$ cat src/rtl/la_iodeglitch_if.sv
// Pad-input deglitcher bundle: raw level, enable and threshold in; clean level,
// edge strobes and busy out. master drives inputs, slave is the filter.
interface la_iodeglitch_if #(
   parameter int CNTW = 8
) ();
   logic            in;
   logic            en;
   logic [CNTW-1:0] thresh;
   logic            out;
   logic            rise;
   logic            fall;
   logic            busy;

   modport master (
      output in, en, thresh,
      input  out, rise, fall, busy
   );

   modport slave (
      input  in, en, thresh,
      output out, rise, fall, busy
   );
endinterface

$ cat src/rtl/la_iodeglitch.sv
// Pad-input conditioner: synchronises io.in, qualifies changes for thresh+1 cycles,
// drives clean io.out plus io.rise/io.fall strobes and io.busy. Ports: clk, reset, io.
module la_iodeglitch #(
   parameter int   SYNCW  = 2,
   parameter int   CNTW   = 8,
   parameter logic RSTVAL = 1'b0
) (
   input logic           clk,
   input logic           reset,
   la_iodeglitch_if.slave io
);

   typedef enum logic {
      STABLE = 1'b0,
      QUAL   = 1'b1
   } state_t;

   logic [SYNCW-1:0] sr;
   logic             s;
   state_t           state, state_nxt;
   logic [CNTW-1:0]  cnt, cnt_nxt;
   logic             out_q, out_nxt;
   logic             rise_q, rise_nxt;
   logic             fall_q, fall_nxt;
   logic             diff;

   // synchroniser keeps sampling regardless of en
   always_ff @(posedge clk or posedge reset) begin
      if (reset) sr <= {SYNCW{RSTVAL}};
      else       sr <= {sr[SYNCW-2:0], io.in};
   end

   assign s    = sr[SYNCW-1];
   assign diff = (s != out_q);

   always_ff @(posedge clk or posedge reset) begin
      if (reset) begin
         state  <= STABLE;
         cnt    <= '0;
         out_q  <= RSTVAL;
         rise_q <= 1'b0;
         fall_q <= 1'b0;
      end else begin
         state  <= state_nxt;
         cnt    <= cnt_nxt;
         out_q  <= out_nxt;
         rise_q <= rise_nxt;
         fall_q <= fall_nxt;
      end
   end

   always_comb begin
      state_nxt = state;
      cnt_nxt   = cnt;
      out_nxt   = out_q;
      rise_nxt  = 1'b0;
      fall_nxt  = 1'b0;
      unique case (state)
         STABLE: begin
            cnt_nxt = '0;
            if (io.en && diff) begin
               if (io.thresh == '0) begin
                  out_nxt = s;
               end else begin
                  cnt_nxt   = CNTW'(1);
                  state_nxt = QUAL;
               end
            end
         end
         QUAL: begin
            if (!io.en || !diff) begin
               // disabled or glitch gone: drop the candidate silently
               cnt_nxt   = '0;
               state_nxt = STABLE;
            end else if (cnt >= io.thresh) begin
               // >= so a lowered thresh completes at once
               out_nxt   = s;
               cnt_nxt   = '0;
               state_nxt = STABLE;
            end else begin
               cnt_nxt = cnt + 1'b1;
            end
         end
         default: begin
            state_nxt = STABLE;
            cnt_nxt   = '0;
         end
      endcase
      rise_nxt = out_nxt & ~out_q;
      fall_nxt = ~out_nxt & out_q;
   end

   assign io.out  = out_q;
   assign io.rise = rise_q;
   assign io.fall = fall_q;
   assign io.busy = (state == QUAL);

endmodule

$ cat src/flat_wrapper.sv
// flat-port wrapper written by rule: the top's interface ports become plain ports
module la_iodeglitch_flat 
#(
   parameter int   SYNCW  = 2,
   parameter int   CNTW   = 8,
   parameter logic RSTVAL = 1'b0
)
  (clk, reset, io_in, io_en, io_thresh, io_out, io_rise, io_fall, io_busy);
  la_iodeglitch_if #(.CNTW(CNTW)) io_i ();
  input logic clk;
  input logic reset;
  input wire logic [$bits(io_i.in)-1:0] io_in;
  input wire logic [$bits(io_i.en)-1:0] io_en;
  input wire logic [$bits(io_i.thresh)-1:0] io_thresh;
  output wire logic [$bits(io_i.out)-1:0] io_out;
  output wire logic [$bits(io_i.rise)-1:0] io_rise;
  output wire logic [$bits(io_i.fall)-1:0] io_fall;
  output wire logic [$bits(io_i.busy)-1:0] io_busy;
  assign io_i.in = io_in;
  assign io_i.en = io_en;
  assign io_i.thresh = io_thresh;
  assign io_out = io_i.out;
  assign io_rise = io_i.rise;
  assign io_fall = io_i.fall;
  assign io_busy = io_i.busy;
  la_iodeglitch #(.SYNCW(SYNCW), .CNTW(CNTW), .RSTVAL(RSTVAL)) u_core (.clk(clk), .reset(reset), .io(io_i));
endmodule
$ cat config.mk
export PLATFORM = ihp-sg13g2
export DESIGN_NAME = la_iodeglitch_flat
export DESIGN_NICKNAME = d
export VERILOG_FILES = /design/src/rtl/la_iodeglitch_if.sv /design/src/rtl/la_iodeglitch.sv /design/src/flat_wrapper.sv
export SDC_FILE = /design/constraint.sdc
export NUM_CORES = 1
export LEC_CHECK = 0
export BUFFER_PORTS_ARGS = -buffer_cell sg13g2_buf_4
export CAP_MARGIN = 30
export CORE_AREA = 30 30 93 96
export CTS_CLUSTER_SIZE = 5
export DETAILED_ROUTE_END_ITERATION = 10
export DIE_AREA = 0 0 123 126
export PLACE_DENSITY_LB_ADDON = 0.08
export SKIP_LAST_GASP = 1
export SYNTH_ARGS = -nofsm -noshare
export SYNTH_HDL_FRONTEND = slang
export SYNTH_SLANG_ARGS = --single-unit
$ cat constraint.sdc
create_clock -name clk -period 2.4 [get_ports clk]
set_input_delay 0.12 -clock clk [delete_from_list [all_inputs] [get_ports clk]]
set_output_delay 0.12 -clock clk [all_outputs]
set_load 0.05 [all_outputs]
### Yosys cells after proc, flatten, opt, wreduce, memory -nomap -nowiden

Index checks and enable logic that the tools add are counted.
W data, S select, Z words.

* input bits: 12
* bits in registers: 14
* output and inout bits: 4
* latch bits: 0
* memories: 0
* ROM bits: 0
* RAM bits: 0

* add/subtract/negate cells: 1
* $lt $le $gt $ge: 1
* div/mod/pow operators: 0
* bitwise operators: 5
* equal/unequal tests: 1
* reductions and logical operators: 5
* mux-type cells: 15
* shift-type cells: 0
* multipliers: 0

Operators with widths (count)
* $mux W8: 3
* $pmux W8 S2: 1
* $mux W1: 9
* $add A8 B1 Y8 const B: 1
* $ge A8 B8 Y1: 1
* $logic_not A8 Y1: 1
* $pmux W1 S2: 2
* $not A1 Y1: 3
* $and A1 B1 Y1: 2
* $logic_not A1 Y1: 2
* $logic_and A1 B1 Y1: 1
* $logic_or A1 B1 Y1: 1
* $ne A1 B1 Y1: 1

### Depth between registers and ports, before layout

Gate-level depths: netlist of run 1.

* word-level depth: 7
* mapped depth: 6
* depth with buffers taken out: 6

### Worst setup path before layout of run 1

OpenSTA, ideal clock, no wires.

* kind: register -> register
* start point: register u_core.cnt[5]
* end point: register u_core.out_q, in the netlist u_core.io.out
* period minus slack after synthesis: 1.050 ns
* setup time: 0.124 ns
* path slack: 1.350 ns
* stages on the path, launching flop included: 7
* arrival: 0.927 ns
* required time: 2.276 ns
* cells stage by stage: dfrbpq_1 nand2b_1 a21o_1 nand4_1 nand3_1 nor4_2 mux2_1

* word-level cells in the longest chain between the ends: 4

Ends and longest elaborated chain
* start: declaration: RTL line la_iodeglitch.sv:21 `logic [CNTW-1:0] cnt, cnt_nxt;`
* start signal: assignment: RTL line la_iodeglitch.sv:45 `cnt <= cnt_nxt;`
* $ge A8 B8 Y1: RTL line la_iodeglitch.sv:75 `end else if (cnt >= io.thresh) begin`
* $mux W1: RTL line la_iodeglitch.sv:75
* $mux W1: RTL line la_iodeglitch.sv:71 `if (!io.en || !diff) begin`
* $pmux W1 S2: RTL line la_iodeglitch.sv:58 `unique case (state)`
* via u_core.out_nxt: RTL line la_iodeglitch.sv:22 `logic out_q, out_nxt;`
* end signal: assignment: RTL line la_iodeglitch.sv:46 `out_q <= out_nxt;`
* end: declaration: RTL line la_iodeglitch.sv:22

The timed path passes the listed nets, and every way through them passes these cells.

### Worst setup path in the final report of run 1

* start point: register u_core.cnt[2]
* end point: register u_core.cnt[5]

* word-level cells in the longest chain between the ends: 4
* elaborated cells on any way between the ends: 5

Ends and longest elaborated chain (RTL line)
* $add A8 B1 Y8 / $ge A8 B8 Y1 (equally long branches): la_iodeglitch.sv:81, la_iodeglitch.sv:75
* $mux W8 (*): la_iodeglitch.sv:75
* $mux W8 (*): la_iodeglitch.sv:71
* $pmux W8 S2 (*): la_iodeglitch.sv:58
* via u_core.cnt_nxt[5]: la_iodeglitch.sv:21

Mark *: on every way through the listed nets, which the timed path passes. The rest lies on a longest branch.

==> qor.txt, run 1 <==
run status = completed
slack of the critical path = 1.218 ns
Mapped Area = 0.001352 mm^2
clock skew = 0.007514 ns
All-Layer GR Usage = 2.268%
share of post-route cells with drive strength above 1 = 21.78%
distinct cell type count after synthesis = 23
relative slew slack = 86.21%
worst-case hold slack = 0.02953 ns
DP Worst Slack = 1.224 ns
Setup crit start kind = flop
total grt overflow = 0
placed cell count = 98
CTS tree = done
height of the chip = 126 um
Clock Tree Root = buf_2
area grow syn2layout = 18.66%
H-Tree Depth = 1
routed wl Metal4 = 6 um
Mapped Cells = 82
Leak Pwr = 158.3 nW
final wirelength = 2391 um
DR vias = 586
final hold vios = 0
hold buffer count at CTS = 0
diode count = 0
Die X-Extent = 123 um
max frequency = 0.8460 GHz
Worst R2R Setup Slack = 1.22 ns
initial antenna violation count = 0
drt first pass iters = 4
io pins = 16
R2R cell count = 6
Well Taps = 0
Worst Path Required = 2.46 ns
maximum VDD drop = 1.805 mV
critical path's largest stage delay = 0.30 ns
core area = 0.004010 mm^2
# nets final = 115
RSZ-0062 raised after global routing = false
WL per Instance = 23.67 um
first-pass GRT wire length = 3852 um
worst skew pair latency = 0.18 ns
Setup Buffers After CTS = 0
hold crit path type = in2reg
vias in the first global route = 636
Crit Path Class = reg2reg
syn_nets = 94
final setup vio count = 0
CTS max path bufs = 2
row cnt = 17
max-fanout violation count = 0
Detail Route Antenna Nets = 0
non-filler cells, final = 101
Min-Delay Startpoint = io_in
pwr dens = 327.7 mW/mm^2
Metal3 wire length = 1234 um
PortBufs = 15
TNS Setup = 0 ns
Initial Util = 33.71%
Vias/cell = 5.802
Final Max Slew Viols = 0
Ys Warns = 1
Critical Path Fanout Max = 7
Arrival @ worst endpoint = 1.24 ns
number of gates resized after CTS = 0
CP Capture Type = flop
Syn Area/Cell = 16.48 um^2
die footprint = 0.01550 mm^2
reg2reg end = u_core.cnt[5]
GP Congestion = 0.5092
crit path cell chain = nand2b_1 -> a221oi_1 -> a21o_2 -> a21oi_1 -> o21ai_1 -> nor2_1
largest net degree at the start of global routing = 9
hpwl dp = 2027 um
Final Critical Period = 1.182 ns
R2R Path Start = u_core.cnt[2]
initial DRC count = 40
Synth Register Bits = 14
# DRC = 0
slowest CP cell = o21ai_1
sequential area share after synthesis = 50.74%
clk sinks = 14
clock transition at the registers of the reported paths = 0.08 ns
Metal2 wire length = 1151 um
Min-Delay Path Depth = 1
CTS Buf Count = 3
fin crit share = 49.25%
MaxCap Viol Count = 0
Hold Crit Endpoint = u_core.sr[0]
worst-margin pin slew = 0.3457 ns
## cells in the mapped netlist, drive strengths merged
| master | count | area share [%] |
|---|---|---|
| dfrbpq | 14 | 51 |
| nor2 | 12 | 6.4 |
| nor2b | 8 | 5.4 |
| nand2b | 7 | 5.1 |
| inv | 5 | 2.0 |
| o21ai | 5 | 3.4 |
| xnor2 | 4 | 4.3 |
| nand2 | 3 | 1.6 |
| nand3 | 3 | 2.0 |
| nand4 | 3 | 2.4 |
| nor3 | 3 | 2.0 |
| nor4 | 3 | 3.2 |
| xor2 | 3 | 3.2 |
| a21o | 2 | 2.0 |
| a21oi | 2 | 1.7 |
| and2 | 2 | 1.3 |
| a221oi | 1 | 1.1 |
| mux2 | 1 | 1.3 |
| or2 | 1 | 0.67 |
## critical path, delay by kind of cell (launching register included)
| family | cells | cell delay (ns) |
|---|---|---|
| AOI/OAI and AO/OA | 4 | 0.63 |
| and+or+nand+nor | 2 | 0.20 |
| DFF | 1 | 0.24 |
## metrics by stage
stage / power (mW) / area (um^2) / util [%]
after floorplan: 0.4230 / 1352 / -
final: 0.5256 / 1604 / 40.00
after global placement: 0.4651 / 1577 / 39.32
after global routing: 0.5482 / 1604 / 40.00
after detailed placement: 0.4647 / 1577 / 39.32
after CTS: 0.5325 / 1604 / 40.00
## cells in the final DEF (no fill, tap or decap), drive strengths merged, types with 2 or more instances in the layout
cell / n
buf: 19
dfrbpq: 14
nor2: 12
nor2b: 8
nand2b: 7
inv: 5
o21ai: 5
xnor2: 4
nand4: 3
nand2: 3
nand3: 3
xor2: 3
nor3: 3
nor4: 3
and2: 2
a21o: 2
a21oi: 2
## power breakdown
group	switching, mW	internal [mW]	total [mW]
Sequential	0.0134	0.338	0.351
Combinational	0.0574	0.0468	0.104
Clock	0.0448	0.0252	0.0701
## logic make-up after synthesis
kind of cell / share of synthesized area [%]
XOR/XNOR: 7.517
buffers and inverters: 2.013
AO/OA/AOI/OAI: 8.188
AND/OR/NAND/NOR: 30.20
flip-flops: 50.74
multiplexers: 1.342
## worst max-delay path by stage
stage | cells after the start | startpoint | slack, ns | end
final | 6 | u_core.cnt[2] | 1.22 | u_core.cnt[5]
after global routing | 6 | u_core.cnt[2] | 1.10 | u_core.cnt[6]
after CTS | 6 | u_core.cnt[2] | 1.21 | u_core.cnt[5]
after detailed placement | 6 | u_core.cnt[2] | 1.22 | u_core.cnt[6]
after global placement | 6 | u_core.cnt[2] | 1.25 | u_core.cnt[6]
after floorplan | 6 | u_core.cnt[5] | 1.35 | u_core.io.out
## area by class of cell
type,instances,area (um^2)
Multi-Input combinational cell,63,638.7
Clock buffer,3,27.22
Fill cell,252,2406
Inverter,5,27.22
Sequential cell,14,685.8
Timing Repair Buffer,16,225.0
## sequential cells by signal (all words and copies together), names as in the netlist
| signal | cells |
|---|---|
| u_core.cnt | 8 |
| u_core.io.busy | 1 |
| u_core.io.fall | 1 |
| u_core.io.out | 1 |
| u_core.io.rise | 1 |
| u_core.sr | 2 |
## metal layers
layer	GRT usage, %	vias up	share of wire, %
Metal5	0	-	0
Metal4	0	0	0.25
Metal3	4.232	2	52
Metal2	4.900	256	48
Metal1	-	328	-
Power figures use the tool's default switching activity.
==> inputs of run 2 (changes only) <==
--- a/config.mk
+++ b/config.mk
@@ -5,6 +5,7 @@
 export SDC_FILE = /design/constraint.sdc
 export NUM_CORES = 1
 export LEC_CHECK = 0
+export ABC_AREA = 1
 export BUFFER_PORTS_ARGS = -buffer_cell sg13g2_buf_4
 export CAP_MARGIN = 30
 export CORE_AREA = 30 30 93 96
==> constraint.sdc (replaced) <==
create_clock -name clk -period 1 [get_ports clk]
set_input_delay 0.05 -clock clk [delete_from_list [all_inputs] [get_ports clk]]
set_output_delay 0.05 -clock clk [all_outputs]
set_load 0.05 [all_outputs]
==> run 2 against run 1 <==
- the run now ends with negative setup slack unresolved
- power grew to 2.6 times the previous value
- via count grew 10%
- worst hold slack improved by 0.093 ns
- clock skew grew 0.0037 ns
- design area grew 10%
- first-iteration DRC count is 28% lower
- flip-flop and latch count did not move
- combinational power rose to 3.1 times the previous value
- largest power group unchanged
==> qor.txt, run 2 <==
run status = finished with violations
violated checks = negative setup slack
Synth Flop Type = dfrbpq_1
most common cell after layout, fill and taps aside = buf_4
Pwr Total = 1.356 mW (+160%)
fin util = 43.98% (+4.0 points)
Post-synth top cells = inv_1 (15), dfrbpq_1 (14), nand2_1 (11), nor2_1 (9), nand2_2 (7)
Area after DPL = 0.001667 mm^2 (+5.8%)
core area = 0.004010 mm^2 (unchanged)
height of the chip = 126 um (unchanged)
largest registers = u_core.cnt x8, u_core.sr x2
final wirelength = 2547 um (+6.5%)
clk sinks = 14 (unchanged)
Die X-Extent = 123 um (unchanged)
Top Layer Used = Metal4
Worst Path Required = 1.07 ns (-1.39 ns)
worst-margin pin slew = 0.2324 ns (-0.1133 ns)
PortBufs = 15 (unchanged)
CTS tree = done
final hold vios = 0 (unchanged)
reg2reg end = u_core.cnt[2]
maximum VDD drop = 5.395 mV (+200%)
vias in the first global route = 683 (+7.4%)
Final Max Slew Viols = 0 (unchanged)
crit path to = u_core.cnt[2]
Synth area leaders = dfrbpq_1 (50%), nor3_2 (7.1%), inv_1 (5.9%)
Metal3 wire length = 1170 um (-5.2%)
drt first pass iters = 4 (unchanged)
Largest register FFs = 8 (unchanged)
syn_nets = 102 (+8.5%)
R2R cell count = 12 (+6)
max frequency = 0.9985 GHz (+18%)
R2R Path Start = u_core.cnt[2]
relative slew slack = 90.73% (+4.5 points)
initial antenna violation count = 0 (unchanged)
io pins = 16 (unchanged)
Ys Warns = 1 (unchanged)
die footprint = 0.01550 mm^2 (unchanged)
initial DRC count = 29 (-28%)
share of post-route cells with drive strength above 1 = 45.00% (+23 points)
H-Tree Depth = 1 (unchanged)
Setup crit start kind = flop
Well Taps = 0 (unchanged)
Vias/cell = 5.375 (-7.4%)
final setup vio count = 1 (+1)
Leak Pwr = 146.5 nW (-7.4%)
slack of the critical path = -0.001520 ns (-1.219 ns)
Mapped Area = 0.001377 mm^2 (+1.9%)
WL per Instance = 21.23 um (-10%)
MaxCap Viol Count = 0 (unchanged)
hold crit path type = in2reg
CP startpoint = u_core.cnt[2]
fin crit share = 100.2% (+51 points)
Worst R2R Setup Slack = -0.002 ns (-1.22 ns)
# DRC = 0 (unchanged)
diode count = 0 (unchanged)
Synth Register Bits = 14 (unchanged)
clock transition at the registers of the reported paths = 0.09 ns (about the same)
first-pass GRT wire length = 3974 um (+3.2%)
CTS Buf Count = 3 (unchanged)
Critical Path Fanout Max = 5 (-2)
Mapped Cells = 90 (+9.8%)
max-fanout violation count = 0 (unchanged)
GP Congestion = 0.4772 (-6.3%)
distinct cell type count after synthesis = 19 (-17%)
worst skew pair latency = 0.18 ns (about the same)
hpwl dp = 2050 um (+1.1%)
Metal2 wire length = 1359 um (+18%)
top-area cell type share of the netlist area = 49.81% (-0.93 points)
Filler cells = 257 (+2.0%)
most frequent cells in the layout = buf_4 (18), inv_1 (15), nand2_2 (12)
Syn Area/Cell = 15.30 um^2 (-7.2%)
top cell type by total area after synthesis = dfrbpq_1
RSZ-0062 raised after global routing = true
Initial Util = 34.34% (+0.63 points)
Clock Tree Root = buf_2
largest reg by FF count = u_core.cnt
Final Critical Period = 1.002 ns (-0.1805 ns)
pwr dens = 768.7 mW/mm^2 (+130%)
routed wl Metal4 = 17 um (+180%)
design area = 0.001764 mm^2 (+10%)
CP Capture Type = flop
Arrival @ worst endpoint = 1.07 ns (-0.17 ns)
total grt overflow = 0 (unchanged)
area grow syn2layout = 28.06%
sequential area share after synthesis = 49.81% (-0.93 points)
CTS max path bufs = 2 (unchanged)
largest net degree at the start of global routing = 9 (unchanged)
All-Layer GR Usage = 2.358% (+0.090 points)
most frequent cell after synthesis = inv_1
Crit Path Class = reg2reg
clock skew = 0.01121 ns (+0.003700 ns)
# nets final = 134 (+17%)
Detail Route Antenna Nets = 0 (unchanged)
DR vias = 645 (+10%)
row cnt = 17 (unchanged)
[run 2: cell count changes in the layout (fill, tap and decap cells not counted), moves of 6 or more]
cell / delta
buf_1: +6
nand2_2: +12
nor2_2: +6
inv_1: +10
nor3_2: +6
nand2b_1: -6
nor2b_1: -6
[run 2: how the worst min path moves through the flow]
stage | startpoint | endpoint | cells past startpoint
floorplan | io_in | u_core.sr[0] | 0
global placement | io_in | u_core.sr[0] | 1
detailed placement | io_in | u_core.sr[0] | 1
CTS | io_en | u_core.io.out | 4
global route | io_en | u_core.io.fall | 4
finish | io_en | u_core.io.rise | 4
[run 2: power by group]
group	switching, mW	internal, mW
Combinational	0.190	0.131
Sequential	0.0271	0.828
Clock	0.119	0.0608
[run 2: worst max-delay path, cell delays in order (launching register included)]
cell      delay [ns]
dfrbpq_2        0.22
inv_4           0.03
nor2_2          0.03
nor2_2          0.06
nand2_2         0.06
nand2_2         0.03
nand2_2         0.04
nand2_2         0.03
nand2_2         0.05
nand2_2         0.04
nand3_1         0.10
buf_4           0.13
nor3_2          0.07
[run 2: cells by family after synthesis]
| group | after synthesis | share of synthesized area, % |
|---|---|---|
| compound gates | 10 | 7.629 |
| xor+xnor | 1 | 1.054 |
| flops | 14 | 49.81 |
| buf+inv | 19 | 8.829 |
| simple gates | 46 | 32.68 |
[run 2: stage by stage]
step,setup slack (ns),hold slack (ns),setup TNS (ns),instances
6_report,-0.001520,0.1227,-0.001520,120
2_1_floorplan,0.06311,0.08223,0,90
3_5_place_dp,0.02492,0.1425,0,113
4_1_cts,0.0007504,0.1205,0,117
3_3_place_gp,0.02307,0.1422,0,113
5_1_grt,-0.08519,0.1200,-0.7019,120
[run 2: layer usage]
layer   track usage (%)  vias up
Metal5                0        -
Metal1                -      359
Metal4                0        0
Metal3            3.895        8
Metal2            5.766      278
[run 2: what timing repair did]
action,4_1_cts,5_1_grt
resized for setup,2,9
endpoints found under the setup margin,5,12
setup buffers,0,3
hold buffers,1,0
hold endpoints to repair,1,0
pin swaps,0,5
[run 2: area by class of cell]
cell class | instances | area, um^2 | area share, %
Inverter | 18 | 107.1 | 6.070
Multi-Input combinational cell | 57 | 591.5 | 33.54
Sequential cell | 14 | 691.3 | 39.20
Timing Repair Buffer | 28 | 346.6 | 19.65
Clock buffer | 3 | 27.22 | 1.543
==> inputs of run 3 (changes only) <==
==> constraint.sdc (replaced) <==
create_clock -name clk -period 1.1 [get_ports clk]
set_input_delay 0.055 -clock clk [delete_from_list [all_inputs] [get_ports clk]]
set_output_delay 0.055 -clock clk [all_outputs]
set_load 0.05 [all_outputs]
==> run 3 against run 2 <==
- the flow now finishes without violations
- clock power shrank 14%
- sequential power fell by 8.4%
- power fell by 12%
- first-iteration DRC count is 14% lower
- worst hold slack better by 0.026 ns
- cell count shrank 7.5%
- via count fell by 7.6%
- die area is the same
- fmax shrank 1.0%
==> qor.txt, run 3 (same netlist as run 2, synthesis figures left out) <==
run status = completed
fin crit share = 91.97% (-8.2 points)
Well Taps = 0 (unchanged)
worst skew pair latency = 0.17 ns (about the same)
CP startpoint = u_core.cnt[2]
fin util = 41.36% (-2.6 points)
relative slew slack = 91.88% (+1.1 points)
final wirelength = 2320 um (-8.9%)
TNS Setup = 0 ns (+0.001520 ns)
CTS Buf Count = 3 (unchanged)
clk sinks = 14 (unchanged)
# DRC = 0 (unchanged)
Arrival @ worst endpoint = 1.07 ns (about the same)
Crit Path Class = reg2reg
Vias/cell = 5.369 (-0.10%)
most common cell after layout, fill and taps aside = buf_4
pwr dens = 722.8 mW/mm^2 (-6.0%)
DP Worst Slack = 0.03858 ns (+0.01366 ns)
vias in the first global route = 671 (-1.8%)
hold crit path type = in2reg
Leak Pwr = 151.9 nW (+3.6%)
R2R Path Start = u_core.cnt[2]
die footprint = 0.01550 mm^2 (unchanged)
# nets final = 125 (-6.7%)
first-pass GRT wire length = 3859 um (-2.9%)
Min-Delay Path Depth = 4 (unchanged)
Area after DPL = 0.001604 mm^2 (-3.8%)
Pwr Total = 1.199 mW (-12%)
CTS max path bufs = 2 (unchanged)
non-filler cells, final = 111 (-7.5%)
drt first pass iters = 3 (-1)
Min-Delay Startpoint = io_en
io pins = 16 (unchanged)
total grt overflow = 0 (unchanged)
placed cell count = 107 (-5.3%)
height of the chip = 126 um (unchanged)
Setup crit start kind = flop
Largest register FFs = 8 (unchanged)
largest registers = u_core.cnt x8, u_core.sr x2
All-Layer GR Usage = 2.274% (-0.084 points)
Worst Path Required = 1.16 ns (+0.09 ns)
CP Capture Type = flop
diode count = 0 (unchanged)
worst-case hold slack = 0.1484 ns (+0.02574 ns)
Detail Route Antenna Nets = 0 (unchanged)
initial antenna violation count = 0 (unchanged)
DR vias = 596 (-7.6%)
clock transition at the registers of the reported paths = 0.08 ns (about the same)
Initial Util = 34.34% (unchanged)
R2R cell count = 12 (unchanged)
H-Tree Depth = 1 (unchanged)
Die X-Extent = 123 um (unchanged)
Critical Path Fanout Max = 4 (-1)
WL per Instance = 20.90 um (-1.5%)
reg2reg end = u_core.cnt[1]
final hold vios = 0 (unchanged)
row cnt = 17 (unchanged)
Filler cells = 266 (+3.5%)
Final Critical Period = 1.012 ns (+0.01012 ns)
Clock Tree Root = buf_2
Final Max Slew Viols = 0 (unchanged)
share of post-route cells with drive strength above 1 = 39.64% (-5.4 points)
CTS tree = done
initial DRC count = 25 (-14%)
maximum VDD drop = 7.902 mV (+46%)
area grow syn2layout = 20.42%
core area = 0.004010 mm^2 (unchanged)
PortBufs = 15 (unchanged)
Hold Crit Endpoint = u_core.io.out
most frequent cells in the layout = buf_4 (16), inv_1 (15), dfrbpq_1 (13)
slack of the critical path = 0.08836 ns (+0.08988 ns)
largest reg by FF count = u_core.cnt
max-fanout violation count = 0 (unchanged)
final setup vio count = 0 (-1)
MaxCap Viol Count = 0 (unchanged)
Setup Buffers After CTS = 0 (unchanged)
design area = 0.001658 mm^2 (-6.0%)
worst-margin pin slew = 0.2037 ns (-0.02874 ns)
hpwl dp = 1961 um (-4.4%)
clock skew = 0.009568 ns (-0.001647 ns)
largest net degree at the start of global routing = 9 (unchanged)
Worst R2R Setup Slack = 0.09 ns (+0.09 ns)
GP Congestion = 0.4773 (about the same)
max frequency = 0.9885 GHz (-1.0%)
## run 3: worst max-delay path by stage
stage          cells past startpoint  slack, ns             to
2_1_floorplan                      6       0.16  u_core.cnt[1]
3_3_place_gp                      12       0.07  u_core.cnt[5]
3_5_place_dp                      12       0.04  u_core.cnt[3]
4_1_cts                           12       0.02  u_core.cnt[5]
5_1_grt                           12     -0.005  u_core.cnt[1]
6_report                          12       0.09  u_core.cnt[1]
## run 3: area by class of cell
| class | count | area (um^2) | area share [%] |
|---|---|---|---|
| multi-input combinational | 57 | 569.7 | 34.35 |
| clock buffer | 3 | 27.22 | 1.641 |
| inverter | 18 | 107.1 | 6.455 |
| sequential | 14 | 687.7 | 41.47 |
| timing repair buffer | 19 | 266.7 | 16.08 |
## run 3: metal layers
metal	share of wire (%)	global-route usage [%]	wire, um	up-vias
Metal1	-	-	-	340
Metal2	49	5.258	1146	252
Metal3	50	3.985	1157	4
Metal4	0.73	0	17	0
Metal5	0	0	0	-
## run 3: power by group
part | total (mW) | switching [mW] | internal (mW)
Combinational | 0.261 | 0.158 | 0.103
Clock | 0.155 | 0.0999 | 0.0551
Sequential | 0.783 | 0.0292 | 0.753
## run 3: repair_timing
action / in CTS / in global routing
resized for setup: 0 / 4
hold endpoints to repair: 1 / 0
hold buffers: 1 / 0
endpoints found under the setup margin: 0 / 9
## run 3: worst max-delay path, cell delays in order (launching register included)
cell and delay, ns:
dfrbpq_1 0.22, inv_4 0.04, nor2_2 0.03, nor2_1 0.06
nand2_1 0.05, nand2_1 0.05, nand2_2 0.05, nand2_2 0.03
nand2_2 0.04, nand2_2 0.04, nand3_1 0.10, buf_2 0.14
nor3_2 0.06
